### config.mk
export PLATFORM = asap7
export DESIGN_NAME = control_unit
export DESIGN_NICKNAME = d
export VERILOG_FILES = /design/src/rtl/cu_pkg.sv /design/src/rtl/cu_decode.sv /design/src/rtl/control_unit.sv
export SDC_FILE = /design/constraint.sdc
export NUM_CORES = 1
export LEC_CHECK = 0
export ABC_AREA = 1
export BUFFER_PORTS_ARGS = -buffer_cell BUFx2_ASAP7_75t_R
export CELL_PAD_IN_SITES_DETAIL_PLACEMENT = 1
export CELL_PAD_IN_SITES_GLOBAL_PLACEMENT = 1
export CORE_AREA = 1.5 1.5 10.9 11.1
export CORNER = BC
export DETAILED_ROUTE_END_ITERATION = 8
export DIE_AREA = 0 0 12.4 12.6
export PLACE_DENSITY_LB_ADDON = 0.1
export SLEW_MARGIN = 20
export SYNTH_ARGS = -nofsm -noshare
export SYNTH_HDL_FRONTEND = slang
export SYNTH_SLANG_ARGS = --single-unit
export TNS_END_PERCENT = 30
### constraint.sdc
# times in ps, capacitances in fF
create_clock -name clock -period 350 [get_ports clock]
set_clock_uncertainty 10 [all_clocks]
set_input_delay 17.5 -clock clock [delete_from_list [all_inputs] [get_ports clock]]
set_output_delay 17.5 -clock clock [all_outputs]
set_load 2 [all_outputs]
### src/rtl/cu_pkg.sv
// Shared constants for the single-bus CPU control sequencer: opcodes,
// ALU operation codes, bus-source / register-enable bit positions, the
// step (state) encoding, the opcode class and the registered output bundle.
package cu_pkg;

    // Opcodes carried in IR[31:27]
    localparam logic [4:0] OP_LD   = 5'd0;
    localparam logic [4:0] OP_LDI  = 5'd1;
    localparam logic [4:0] OP_ST   = 5'd2;
    localparam logic [4:0] OP_ADD  = 5'd3;
    localparam logic [4:0] OP_SUB  = 5'd4;
    localparam logic [4:0] OP_AND  = 5'd5;
    localparam logic [4:0] OP_OR   = 5'd6;
    localparam logic [4:0] OP_ADDI = 5'd12;
    localparam logic [4:0] OP_NOP  = 5'd26;
    localparam logic [4:0] OP_HALT = 5'd27;

    // ALU operation codes driven on ALU_Sel
    localparam logic [5:0] ALU_NONE = 6'd0;
    localparam logic [5:0] ALU_AND  = 6'd5;
    localparam logic [5:0] ALU_OR   = 6'd6;
    localparam logic [5:0] ALU_ADD  = 6'd13;
    localparam logic [5:0] ALU_SUB  = 6'd14;

    // Bus-source bit positions in enc_input
    localparam int unsigned BUS_ZLOW = 19;
    localparam int unsigned BUS_PC   = 20;
    localparam int unsigned BUS_MDR  = 22;
    localparam int unsigned BUS_C    = 25;

    // Register-load bit positions in reg_enable
    localparam int unsigned EN_Z   = 19;
    localparam int unsigned EN_PC  = 20;
    localparam int unsigned EN_IR  = 21;
    localparam int unsigned EN_MDR = 22;
    localparam int unsigned EN_MAR = 23;
    localparam int unsigned EN_Y   = 24;

    // One control step per state; IDLE and HALT drive nothing
    typedef enum logic [3:0] {
        ST_IDLE = 4'd0,
        ST_T0   = 4'd1,
        ST_T1   = 4'd2,
        ST_T2   = 4'd3,
        ST_T3   = 4'd4,
        ST_T4   = 4'd5,
        ST_T5   = 4'd6,
        ST_T6   = 4'd7,
        ST_T7   = 4'd8,
        ST_HALT = 4'd9
    } state_t;

    // Instruction families that share an execute sequence.
    // addi shares the LDI sequence, differing only in how Rb is driven.
    typedef enum logic [2:0] {
        CL_NOP  = 3'd0,
        CL_LDI  = 3'd1,
        CL_LD   = 3'd2,
        CL_ST   = 3'd3,
        CL_ALU  = 3'd4,
        CL_HALT = 3'd5
    } op_class_t;

    // Everything the sequencer drives, kept together so it can be registered as one
    typedef struct packed {
        logic [31:0] enc_input;
        logic [31:0] reg_enable;
        logic [5:0]  alu_sel;
        logic        inc_pc;
        logic        read;
        logic        write;
        logic        gra;
        logic        grb;
        logic        grc;
        logic        rin;
        logic        rout;
        logic        ba_out;
        logic        run;
    } cu_out_t;

    // One-hot 32-bit vector with bit idx set
    function automatic logic [31:0] sel_bit(input int unsigned idx);
        sel_bit = 32'd1 << idx;
    endfunction

endpackage

### src/rtl/cu_decode.sv
// Combinational opcode decode: maps IR[31:27] to an instruction class,
// flags addi (Rb driven as a register rather than as a base address) and
// gives the ALU operation used in step T4. Unlisted opcodes decode as nop.
module cu_decode
    import cu_pkg::*;
(
    input  logic [4:0] opcode,
    output op_class_t  op_class,
    output logic       base_rout,
    output logic [5:0] alu_sel
);

    // Opcode to class / ALU mapping; address-forming instructions all add
    always_comb begin
        op_class  = CL_NOP;
        base_rout = 1'b0;
        alu_sel   = ALU_NONE;
        case (opcode)
            OP_LD: begin
                op_class = CL_LD;
                alu_sel  = ALU_ADD;
            end
            OP_LDI: begin
                op_class = CL_LDI;
                alu_sel  = ALU_ADD;
            end
            OP_ST: begin
                op_class = CL_ST;
                alu_sel  = ALU_ADD;
            end
            OP_ADDI: begin
                op_class  = CL_LDI;
                base_rout = 1'b1;
                alu_sel   = ALU_ADD;
            end
            OP_ADD: begin
                op_class = CL_ALU;
                alu_sel  = ALU_ADD;
            end
            OP_SUB: begin
                op_class = CL_ALU;
                alu_sel  = ALU_SUB;
            end
            OP_AND: begin
                op_class = CL_ALU;
                alu_sel  = ALU_AND;
            end
            OP_OR: begin
                op_class = CL_ALU;
                alu_sel  = ALU_OR;
            end
            OP_HALT: begin
                op_class = CL_HALT;
            end
            default: begin
                op_class = CL_NOP;
            end
        endcase
    end

endmodule

### src/rtl/control_unit.sv
// Moore control sequencer for the single-bus CPU datapath.
// Fetch T0-T2, decode IR[31:27], execute ld/ldi/st/add/sub/and/or/addi/nop/halt.
// Optional build macro CU_MEM_WAIT_EN: when defined, the memory steps
// (T1 of every fetch, T6 of ld, T7 of st) hold until mem_rdy is high;
// when undefined, mem_rdy is ignored and every step takes one clock.
//
// All outputs are flops loaded with the decode of the state being entered,
// so they are a pure function of the state register and the latched opcode,
// and the asynchronous clr clears them immediately.
module control_unit
    import cu_pkg::*;
(
    input  logic        clock,
    input  logic        clr,
    input  logic [31:0] ir,
    input  logic        mem_rdy,
    output logic [31:0] enc_input,
    output logic [31:0] reg_enable,
    output logic        incPC,
    output logic        read,
    output logic        write,
    output logic        Gra,
    output logic        Grb,
    output logic        Grc,
    output logic        Rin,
    output logic        Rout,
    output logic        BAout,
    output logic [5:0]  ALU_Sel,
    output logic        run
);

    state_t      state_q;
    state_t      state_d;
    logic [4:0]  op_q;
    logic [4:0]  op_d;
    cu_out_t     out_q;
    cu_out_t     out_d;

    op_class_t   cls_d;
    logic        base_rout_d;
    logic [5:0]  alu_sel_d;
    logic        mem_go;

    // Only the opcode field of IR steers the sequencer
    logic [26:0] ir_unused;
    assign ir_unused = ir[26:0];

`ifdef CU_MEM_WAIT_EN
    // Memory steps complete on the edge where memory reports ready
    assign mem_go = mem_rdy;
`else
    // Memory always completes in a single step
    logic mem_rdy_unused;
    assign mem_go         = 1'b1;
    assign mem_rdy_unused = mem_rdy;
`endif

    // The opcode is captured on the edge leaving T2 and held for the rest of
    // the instruction, so later IR changes cannot disturb the execute steps.
    assign op_d = (state_q == ST_T2) ? ir[31:27] : op_q;

    cu_decode u_decode (
        .opcode    (op_d),
        .op_class  (cls_d),
        .base_rout (base_rout_d),
        .alu_sel   (alu_sel_d)
    );

    // Step sequencing: fetch, branch on class at T2, then the execute chain
    always_comb begin
        state_d = state_q;
        case (state_q)
            ST_IDLE: state_d = ST_T0;
            ST_T0:   state_d = ST_T1;
            ST_T1: begin
                if (mem_go) begin
                    state_d = ST_T2;
                end
            end
            ST_T2: begin
                if (cls_d == CL_NOP) begin
                    state_d = ST_T0;
                end else if (cls_d == CL_HALT) begin
                    state_d = ST_HALT;
                end else begin
                    state_d = ST_T3;
                end
            end
            ST_T3: state_d = ST_T4;
            ST_T4: state_d = ST_T5;
            ST_T5: begin
                if ((cls_d == CL_LD) || (cls_d == CL_ST)) begin
                    state_d = ST_T6;
                end else begin
                    state_d = ST_T0;
                end
            end
            ST_T6: begin
                // st only loads MDR here; ld waits for its memory read
                if ((cls_d == CL_ST) || mem_go) begin
                    state_d = ST_T7;
                end
            end
            ST_T7: begin
                // st waits for its memory write; ld writes back unconditionally
                if ((cls_d != CL_ST) || mem_go) begin
                    state_d = ST_T0;
                end
            end
            ST_HALT: state_d = ST_HALT;
            default: state_d = ST_IDLE;
        endcase
    end

    // Control word for the step being entered; everything else stays 0
    always_comb begin
        out_d     = '0;
        out_d.run = (state_d != ST_IDLE) && (state_d != ST_HALT);
        case (state_d)
            ST_T0: begin
                // PC to MAR and bump PC
                out_d.enc_input  = sel_bit(BUS_PC);
                out_d.reg_enable = sel_bit(EN_MAR);
                out_d.inc_pc     = 1'b1;
            end
            ST_T1: begin
                // Instruction word into MDR
                out_d.read       = 1'b1;
                out_d.reg_enable = sel_bit(EN_MDR);
            end
            ST_T2: begin
                // MDR into IR
                out_d.enc_input  = sel_bit(BUS_MDR);
                out_d.reg_enable = sel_bit(EN_IR);
            end
            ST_T3: begin
                // First ALU operand into Y: base address (R0 reads 0) or a register
                out_d.grb        = 1'b1;
                out_d.reg_enable = sel_bit(EN_Y);
                if ((cls_d == CL_ALU) || base_rout_d) begin
                    out_d.rout = 1'b1;
                end else begin
                    out_d.ba_out = 1'b1;
                end
            end
            ST_T4: begin
                // Second operand on the bus, result into Z
                out_d.reg_enable = sel_bit(EN_Z);
                out_d.alu_sel    = alu_sel_d;
                if (cls_d == CL_ALU) begin
                    out_d.grc  = 1'b1;
                    out_d.rout = 1'b1;
                end else begin
                    out_d.enc_input = sel_bit(BUS_C);
                end
            end
            ST_T5: begin
                // Z either becomes the effective address or is written back
                out_d.enc_input = sel_bit(BUS_ZLOW);
                if ((cls_d == CL_LD) || (cls_d == CL_ST)) begin
                    out_d.reg_enable = sel_bit(EN_MAR);
                end else begin
                    out_d.gra = 1'b1;
                    out_d.rin = 1'b1;
                end
            end
            ST_T6: begin
                // ld reads memory into MDR; st loads Ra into MDR
                out_d.reg_enable = sel_bit(EN_MDR);
                if (cls_d == CL_ST) begin
                    out_d.gra  = 1'b1;
                    out_d.rout = 1'b1;
                end else begin
                    out_d.read = 1'b1;
                end
            end
            ST_T7: begin
                // st writes MDR to memory; ld moves MDR into Ra
                if (cls_d == CL_ST) begin
                    out_d.write = 1'b1;
                end else begin
                    out_d.enc_input = sel_bit(BUS_MDR);
                    out_d.gra       = 1'b1;
                    out_d.rin       = 1'b1;
                end
            end
            default: begin
                out_d = '0;
            end
        endcase
    end

    // State, latched opcode and registered control word; clr clears all at once
    always_ff @(posedge clock or posedge clr) begin
        if (clr) begin
            state_q <= ST_IDLE;
            op_q    <= OP_NOP;
            out_q   <= '0;
        end else begin
            state_q <= state_d;
            op_q    <= op_d;
            out_q   <= out_d;
        end
    end

    assign enc_input  = out_q.enc_input;
    assign reg_enable = out_q.reg_enable;
    assign incPC      = out_q.inc_pc;
    assign read       = out_q.read;
    assign write      = out_q.write;
    assign Gra        = out_q.gra;
    assign Grb        = out_q.grb;
    assign Grc        = out_q.grc;
    assign Rin        = out_q.rin;
    assign Rout       = out_q.rout;
    assign BAout      = out_q.ba_out;
    assign ALU_Sel    = out_q.alu_sel;
    assign run        = out_q.run;

endmodule

# --- Yosys cells after proc, flatten, opt, wreduce, memory -nomap -nowiden ---
# Cells that the tools add are included.
totals:
  regBits: 89
op_classes:
  eq_ne: 30
  mux: 30
  n_reduce_logical: 13
op_table:
  columns: ["cell", "count"]
  rows:
  - ["32-bit case mux with 6 select lines", 1]
  - ["32-bit case mux with 5 select lines", 1]
  - ["4-bit case mux with 9 select lines", 1]
  - ["4-bit by 3-bit == test with 1-bit output, second input constant", 8]
  - ["26-bit two-way mux", 1]
  - ["24-bit two-way mux", 1]
  - ["23-bit two-way mux", 1]
  - ["4-bit by 2-bit == test with 1-bit output, second input constant", 4]
  - ["4-bit case mux with 4 select lines", 1]
  - ["5-bit by 3-bit == test with 1-bit output, second input constant", 3]
  - ["3-bit case mux with 5 select lines", 1]
  - ["1-bit two-way mux", 13]
  - ["4-bit == test, second input constant", 3]
  - ["5-bit by 2-bit == test with 1-bit output, second input constant", 2]
  - ["4-bit by 1-bit == test with 1-bit output, second input constant", 2]
  - ["4-bit two-way mux", 2]
  - ["8-bit OR reduction", 1]
  - ["3-bit by 2-bit == test with 1-bit output, second input constant", 2]
  - ["3-bit == test, second input constant", 2]
  - ["6-bit two-way mux", 1]
  - ["1-bit case mux with 3 select lines", 2]
  - ["2-bit OR reduction", 3]
  - ["5-bit by 1-bit == test with 1-bit output, second input constant", 1]
  - ["5-bit by 4-bit == test with 1-bit output, second input constant", 1]
  - ["13 further kinds", 15]

# --- Logic depth before layout (Yosys ltp) ---
# Gate-level depths: netlist (run 1).
depth:
  word_depth: 12
  depth_mapped: 13

# --- By module ---
# A second synthesis (run 1) with hierarchy kept.
unflattened:
  cells_unflattened: 236
  hier_area_um2: 28.723
modules_own_cells:
  columns: ["mod", "n_inst", "cells_each", "area_per_inst_um2"]
  rows:
  - ["control_unit", 1, 205, 25.777]
  - ["cu_decode", 1, 31, 2.945]

# --- Worst setup path before layout (run 1) ---
# No wires, ideal clock.
synth_path:
  path_kind: "register to register"
  start: "register state_q[1]"
  end: "register out_q (netlist bit reg_enable[23])"
  setup_time_ps: 15.2
  arrival_ps: 228.5
  slack_ps: 96.3
  path_stages_with_launch: 12
  n_path_buf: 0
  synth_period_minus_slack_ps: 253.7
  cell_sequence: "DFFASRHQNx1 INVx3 NAND2x2 NOR2x2 INVx3 OAI21x1 NOR2x2 OAI21x1 NAND2x2 NAND2x2 NAND3x1 OAI21x1"
synth_rtl:
  columns: ["element", "line_no", "text"]
  rows:
  - ["start, declared", "control_unit.sv:32", "state_t state_q;"]
  - ["start signal, assigned", "control_unit.sv:200", "state_q <= state_d;"]
  - ["end signal, assigned", "control_unit.sv:202", "out_q <= out_d;"]
  - ["end, declared", "control_unit.sv:36", "cu_out_t out_q;"]

==> impl_metrics.py, run 1 <==
metrics = {
    "placed_design": {
        "io_buffers": 29,
        "gp_routability_congestion": 0.515,
        "place_ws_ps": 71.4,
        "detailedPlacementHpwl_um": 473,
        "standard_cell_area_after_detailed_placement_um2": 32.1,
        "placed_cells_incl_taps": 354,
    },
    "route": {
        "avgViaCountPerCell": 4.78,
        "wl_um": 554,
        "detailroute.wirelength.m3_um": 250,
        "routed-via-count": 1755,
        "average_wire_per_standard_cell_um": 1.51,
        "route.m4.wl_um": 47,
        "drtAntennaViolNets": 0,
        "drtPass1Iterations": 2,
        "detail_route.iter0.violations": 27,
        "wl_m2_um": 222,
        "route.detailed.drc": 0,
    },
    "finish": {
        "drive_gt1_share_pct": 25.3,
        "final_design_area_no_fill_um2": 33.3,
        "diodes": 0,
        "syn_to_final_growth_pct": 15.7,
        "final_cell_count_no_fill": 367,
        "layout_fillers": 605,
        "num-nets-final": 331,
    },
    "timing": {
        "fmaxAchievable_mhz": 3580,
        "slew_headroom_pct": 40.5,
        "setup_violations": 0,
        "final.setup.tns_ps": 0,
        "worst_pin_slew_ps": 190,
        "timing.hold.ws_ps": 4.05,
        "finalMaxSlewViolations": 0,
        "hold_violations": 0,
        "layout_setup_ws_ps": 70.3,
        "setup_repair_after_global_routing_missed_its_margin": "false",
        "final_period_minus_worst_setup_slack_ps": 280,
        "final.period_utilization_pct": 79.9,
    },
    "setup_path": {
        "worstPathCellList": "INVx3, NAND2x2, NOR2x2, INVx3, OAI21x1, NOR2x2, OAI21x1, NAND2x2, NAND2x2, NAND3x1, OAI21x1",
        "worst_r2r_end": "reg_enable[23]$_DFF_PP0_",
        "start_kind": "flop",
        "path_class": "reg2reg",
        "slowest_delay_ps": 64,
        "critical-path-slowest-cell": "DFFASRHQNx1_ASAP7_75t_R",
        "critPathMaxFanout": 8,
        "critical_path_required_ps": 365,
        "worstRegToRegCells": 11,
        "arrival_ps": 295,
        "critPathCaptureType": "flop",
        "timing.reg2reg.setup_slack_ps": 70,
        "r2r_startpoint": "state_q[1]$_DFF_PP0_",
    },
    "logic_synthesis": {
        "ys_ff_latch": 30,
        "synthFlopType": "DFFASRHQNx1_ASAP7_75t_R",
        "synthDominantCellAreaShare_pct": 39.5,
        "synth_warnings": 1,
        "gate_count_post_synth": 232,
        "syn_area_um2": 28.8,
        "seq_area_frac_synth_pct": 39.5,
        "yosysTopAreaCell": "DFFASRHQNx1_ASAP7_75t_R",
        "async_reset_ff_share_pct": 100,
        "yosysUniqueCellTypes": 31,
        "synth_area_leaders": "DFFASRHQNx1_ASAP7_75t_R (39%), BUFx2_ASAP7_75t_R (15%), INVx1_ASAP7_75t_R (5.9%)",
        "post_synth.cell_area_avg_um2": 0.124,
    },
    "min_path": {
        "hold_end": "op_q[2]$_DFF_PP0_",
        "hold_class": "in2reg",
        "min_path_cells": 4,
        "min_from": "ir[29]",
    },
    "clock_network": {
        "cts.htree.levels": 2,
        "clk_path_buf_depth": 2,
        "cts_num_sinks": 30,
        "clk-insertion-delay-late_ps": 37,
        "cts-buffers-inserted": 5,
        "cts_setup_buffers": 0,
        "clock_tree_from_tritoncts": "done",
        "ctsRootBufferMaster": "BUFx2_ASAP7_75t_R",
        "clock_transition_at_path_regs_ps": 21,
    },
    "die": {
        "initial_core_util_pct": 32.7,
        "design.core.area_um2": 88.3,
        "die_height_um": 12.6,
        "floorplan.die_area_um2": 156,
        "io-pin-count": 115,
        "die-width_um": 12.4,
        "floorplan.rows": 35,
    },
    "power": {
        "pwr_cell_area_nw_per_um2": 22900,
        "power.leakage_nw": 14.5,
        "peakVddDrop_mv": 3.46,
    },
    "global_route": {
        "largest_net_degree_at_the_start_of_global_routing": 31,
        "globalRouteOverflowTotal": 0,
        "wire_length_of_the_first_global_routing_pass_um": 872,
        "first_global_vias": 1752,
        "grt_util_all_layers_pct": 4.37,
    },
    "outcome": {
        "outcome": "finished clean",
    },
    "flow_run": {
        "cap_viol_max_count": 0,
    },
}
-- worst max-delay path, delay by kind of cell (launching register included) --
| kind | cells | cell delay (ps) |
|---|---|---|
| buffers and inverters | 2 | 26 |
| DFF | 1 | 64 |
| and+or+nand+nor | 6 | 102 |
| AOI/OAI and AO/OA | 3 | 60 |
-- final cells by class --
type,count,area [um^2],area share [%]
Clock buffer,8,0.846,2.54
Inverter,45,2.13,6.38
Multi-Input combinational cell,93,10.7,32.0
Sequential cell,30,11.4,34.1
Tap cell,70,2.04,6.12
Tie cell,87,3.81,11.4
Timing Repair Buffer,34,2.48,7.43
-- cell usage after synthesis, types with 2 or more instances --
library cell,n
AND2x2_ASAP7_75t_R,6
AND2x4_ASAP7_75t_R,2
AND3x1_ASAP7_75t_R,7
AO21x1_ASAP7_75t_R,3
AOI21x1_ASAP7_75t_R,5
BUFx2_ASAP7_75t_R,61
DFFASRHQNx1_ASAP7_75t_R,30
INVx1_ASAP7_75t_R,39
INVx2_ASAP7_75t_R,2
INVx3_ASAP7_75t_R,3
NAND2x1_ASAP7_75t_R,12
NAND2x2_ASAP7_75t_R,7
NAND3x1_ASAP7_75t_R,7
NOR2x1_ASAP7_75t_R,11
NOR2x2_ASAP7_75t_R,4
NOR3x1_ASAP7_75t_R,3
OA21x2_ASAP7_75t_R,2
OAI21x1_ASAP7_75t_R,14
OR2x2_ASAP7_75t_R,2
-- logic make-up (layout without fill, tap and decap cells) --
kind of cell,Yosys count,after routing,synth area share (%)
buffers and inverters,107,87,23.2
and+or+nand+nor,64,64,25.1
DFF,30,30,39.5
AOI/OAI and AO/OA,29,29,11.9
other,2,87,0.303
-- worst max path at each step --
stage | from | to | slack, ps | cells after the start
after floorplan | state_q[1]$_DFF_PP0_ | reg_enable[23]$_DFF_PP0_ | 96 | 11
after detailed placement | state_q[1]$_DFF_PP0_ | reg_enable[23]$_DFF_PP0_ | 71 | 11
after global placement | state_q[1]$_DFF_PP0_ | reg_enable[23]$_DFF_PP0_ | 73 | 11
final | state_q[1]$_DFF_PP0_ | reg_enable[23]$_DFF_PP0_ | 70 | 11
after global routing | state_q[1]$_DFF_PP0_ | reg_enable[23]$_DFF_PP0_ | 59 | 11
after CTS | state_q[1]$_DFF_PP0_ | reg_enable[23]$_DFF_PP0_ | 70 | 11
-- layout by cell type (no fill, tap or decap) --
master / synthesis / routed
TIELOx1_ASAP7_75t_R: 1 / 57
BUFx2_ASAP7_75t_R: 61 / 40
INVx1_ASAP7_75t_R: 39 / 39
DFFASRHQNx1_ASAP7_75t_R: 30 / 30
TIEHIx1_ASAP7_75t_R: 1 / 30
OAI21x1_ASAP7_75t_R: 14 / 14
NAND2x1_ASAP7_75t_R: 12 / 12
NOR2x1_ASAP7_75t_R: 11 / 11
NAND2x2_ASAP7_75t_R: 7 / 7
NAND3x1_ASAP7_75t_R: 7 / 7
AND3x1_ASAP7_75t_R: 7 / 7
AND2x2_ASAP7_75t_R: 6 / 6
AOI21x1_ASAP7_75t_R: 5 / 5
NOR2x2_ASAP7_75t_R: 4 / 4
INVx3_ASAP7_75t_R: 3 / 3
NOR3x1_ASAP7_75t_R: 3 / 3
AO21x1_ASAP7_75t_R: 3 / 3
AND2x4_ASAP7_75t_R: 2 / 2
OR2x2_ASAP7_75t_R: 2 / 2
OA21x2_ASAP7_75t_R: 2 / 2
INVx2_ASAP7_75t_R: 2 / 2
INVx4_ASAP7_75t_R: 1 / 1
AO21x2_ASAP7_75t_R: 1 / 1
OR3x2_ASAP7_75t_R: 1 / 1
AOI211x1_ASAP7_75t_R: 1 / 1
OR4x1_ASAP7_75t_R: 1 / 1
AND3x4_ASAP7_75t_R: 1 / 1
AO32x1_ASAP7_75t_R: 1 / 1
OA31x2_ASAP7_75t_R: 1 / 1
AOI22x1_ASAP7_75t_R: 1 / 1
BUFx8_ASAP7_75t_R: 0 / 1
BUFx12_ASAP7_75t_R: 0 / 1
-- power breakdown --
group / switching, mW / leakage, nW / internal [mW] / total (mW)
sequential: 0.0265 / 3.21 / 0.162 / 0.189
clock: 0.0444 / 0.641 / 0.0548 / 0.0991
combinational: 0.315 / 10.6 / 0.159 / 0.474
-- through the flow --
step                      utilization [%]  power, mW
after floorplan                         -      0.617
after global placement               36.4      0.668
after detailed placement             36.4      0.670
after CTS                            37.8      0.771
after global routing                 37.8      0.797
final                                37.8      0.762
-- routing by layer --
metal	GRT usage, %	up-vias	share of wire [%]
M1	-	682	-
M5	1.75	0	6.1
M2	9.34	918	40
M6	0	0	0
M4	2.01	48	8.5
M7	0	-	0
M3	8.38	107	45
-- registers in the layout (all words and copies together) (netlist names) --
register	flops
Rout	1
Gra	1
BAout	1
op_q	5
Rin	1
read	1
run	1
write	1
state_q	4
Grc	1
enc_input	3
reg_enable	5
incPC	1
ALU_Sel	4
-- timing repair --
action,CTS,global route
hold endpoints to repair,6,0
gates resized for setup,0,0
hold buffers,5,0
(Power assumes the default switching activity.)
==> run 2, diff against run 1 <==
- CORE_AREA: 1.5 1.5 10.9 11.1 -> 1.5 1.5 11.3 11.5
- DIE_AREA: 0 0 12.4 12.6 -> 0 0 12.8 13
- clock period: 350 -> 235 ps (I/O delays scaled with it)
==> impl_metrics.py, run 2 (synthesis results as in run 1) <==
metrics = {
    "global_route": {
        "grt_util_all_layers_pct": 4.43,
        "first_global_vias": 1931,
        "largest_net_degree_at_the_start_of_global_routing": 20,
        "wire_length_of_the_first_global_routing_pass_um": 937,
        "globalRouteOverflowTotal": 0,
    },
    "setup_path": {
        "r2r_startpoint": "state_q[1]$_DFF_PP0_",
        "worstPathCellList": "INVx3, NAND2x2, BUFx3, OAI21x1, NAND2x1, NOR3x1, OAI21x1, BUFx3, AND2x4, OAI21x1, NOR2x1",
        "critPathMaxFanout": 8,
        "timing.reg2reg.setup_slack_ps": -12,
        "worst_r2r_end": "BAout$_DFF_PP0_",
        "start_point_of_the_critical_path": "state_q[1]$_DFF_PP0_",
        "path_class": "reg2reg",
        "start_kind": "flop",
        "critical-path-slowest-cell": "DFFASRHQNx1_ASAP7_75t_R",
        "worstRegToRegCells": 11,
        "arrival_ps": 261,
        "crit_end": "BAout$_DFF_PP0_",
        "slowest_delay_ps": 58,
        "critPathCaptureType": "flop",
        "worst_path_most_repeated_cell": "OAI21x1_ASAP7_75t_R",
        "critical_path_required_ps": 249,
    },
    "die": {
        "die-width_um": 12.8,
        "initial_core_util_pct": 30.3,
        "die_height_um": 13,
        "io-pin-count": 115,
        "design.core.area_um2": 95.0,
        "floorplan.die_area_um2": 166,
        "floorplan.rows": 36,
    },
    "timing": {
        "fmaxAchievable_mhz": 4050,
        "hold_violations": 0,
        "slew_headroom_pct": 73.7,
        "layout_setup_ws_ps": -11.6,
        "final.setup.tns_ps": -83.3,
        "setup_repair_after_global_routing_missed_its_margin": "true",
        "final.period_utilization_pct": 105,
        "final_period_minus_worst_setup_slack_ps": 247,
        "worst_pin_slew_ps": 84.2,
        "finalMaxSlewViolations": 0,
        "setup_violations": 13,
    },
    "clock_network": {
        "clock_tree_from_tritoncts": "done",
        "ctsRootBufferMaster": "BUFx2_ASAP7_75t_R",
        "cts-buffers-inserted": 5,
        "clk_path_buf_depth": 2,
        "clk-insertion-delay-late_ps": 38,
        "cts.htree.levels": 2,
        "clock_transition_at_path_regs_ps": 25,
        "cts_num_sinks": 30,
    },
    "route": {
        "routed-via-count": 1911,
        "detailroute.wirelength.m3_um": 272,
        "wl_m2_um": 243,
        "route.m4.wl_um": 43,
        "drtAntennaViolNets": 0,
        "route.detailed.drc": 0,
        "detail_route.iter0.violations": 10,
        "drtPass1Iterations": 2,
        "average_wire_per_standard_cell_um": 1.43,
        "wl_um": 595,
        "avgViaCountPerCell": 4.58,
    },
    "outcome": {
        "failed_checks": "setup timing",
        "outcome": "complete, but fails checks",
    },
    "finish": {
        "layout_fillers": 663,
        "syn_to_final_growth_pct": 31.5,
        "layout.core_utilization_pct": 39.9,
        "diodes": 0,
        "final_common_cell": "TIELOx1_ASAP7_75t_R",
        "num-nets-final": 379,
        "most-common-layout-cells": "TIELOx1_ASAP7_75t_R (57), BUFx3_ASAP7_75t_R (45), BUFx2_ASAP7_75t_R (41)",
        "drive_gt1_share_pct": 37.1,
    },
    "placed_design": {
        "io_buffers": 29,
        "gp_routability_congestion": 0.506,
        "detailedPlacementHpwl_um": 526,
    },
    "power": {
        "power.leakage_nw": 19.0,
        "pwr_cell_area_nw_per_um2": 37800,
        "total_power_mw": 1.43,
        "peakVddDrop_mv": 6.04,
    },
    "min_path": {
        "hold_class": "in2async",
    },
    "flow_run": {
        "cap_viol_max_count": 0,
    },
}
[run 2: changes by cell type in the layout (fill, tap and decap cells not counted), sizes merged]
cell / previous run / this run
INV: 45 / 46
BUF: 42 / 89
[run 2: cell type report]
class / instances / area (um^2) / area share (%)
Tap cell: 72 / 2.10 / 5.54
Multi-Input combinational cell: 93 / 10.9 / 28.8
Timing Repair Buffer: 82 / 6.71 / 17.7
Clock buffer: 7 / 0.773 / 2.04
Clock inverter: 1 / 0.0875 / 0.231
Tie cell: 87 / 3.81 / 10.0
Sequential cell: 30 / 11.4 / 30.0
Inverter: 45 / 2.16 / 5.69
[run 2: per-layer routing]
layer / part of all wire (%) / track usage (%)
M7: 0 / 0
M6: 0 / 0
M5: 5.9 / 1.57
M4: 7.2 / 1.95
M3: 46 / 8.92
M2: 41 / 9.17
[run 2: through the flow]
step,area [um^2],worst slack [ps],hold slack (ps),std cells
final,37.9,-11.6,0.982,417
after global routing,37.9,-20.4,2.35,417
after CTS,37.4,-12.3,1.54,413
after detailed placement,35.7,-12.4,21.6,395
after global placement,35.7,-13.0,20.9,395
after floorplan,32.5,-17.9,10.5,317
[run 2: timing repair]
item                                   4_1_cts  5_1_grt
pin swaps                                    9       11
setup buffers                                3        4
endpoints found under the hold margin       15        0
hold buffers                                 7        0
setup endpoints to repair                   13       17
gates resized for setup                      3        3
[run 2: worst min-delay path by stage]
stage | startpoint | endpoint | cells past startpoint
after global placement | clr | ALU_Sel[1]$_DFF_PP0_ | 2
final | clr | ALU_Sel[3]$_DFF_PP0_ | 4
after global routing | clr | ALU_Sel[3]$_DFF_PP0_ | 4
after CTS | clr | ALU_Sel[3]$_DFF_PP0_ | 4
after floorplan | ir[30] | op_q[3]$_DFF_PP1_ | 2
after detailed placement | clr | ALU_Sel[1]$_DFF_PP0_ | 2
[run 2: where the power goes]
group / switching (mW) / internal, mW / leakage, nW
sequential: 0.0332 / 0.242 / 3.21
clock: 0.0723 / 0.0790 / 0.663
combinational: 0.543 / 0.464 / 15.1
[run 2: worst max-delay path, delay by kind of cell, from the launching register on]
kind	cells	cell delay, ps
AOI/OAI and AO/OA	3	37
DFF	1	58
buffers and inverters	3	47
and+or+nand+nor	5	76
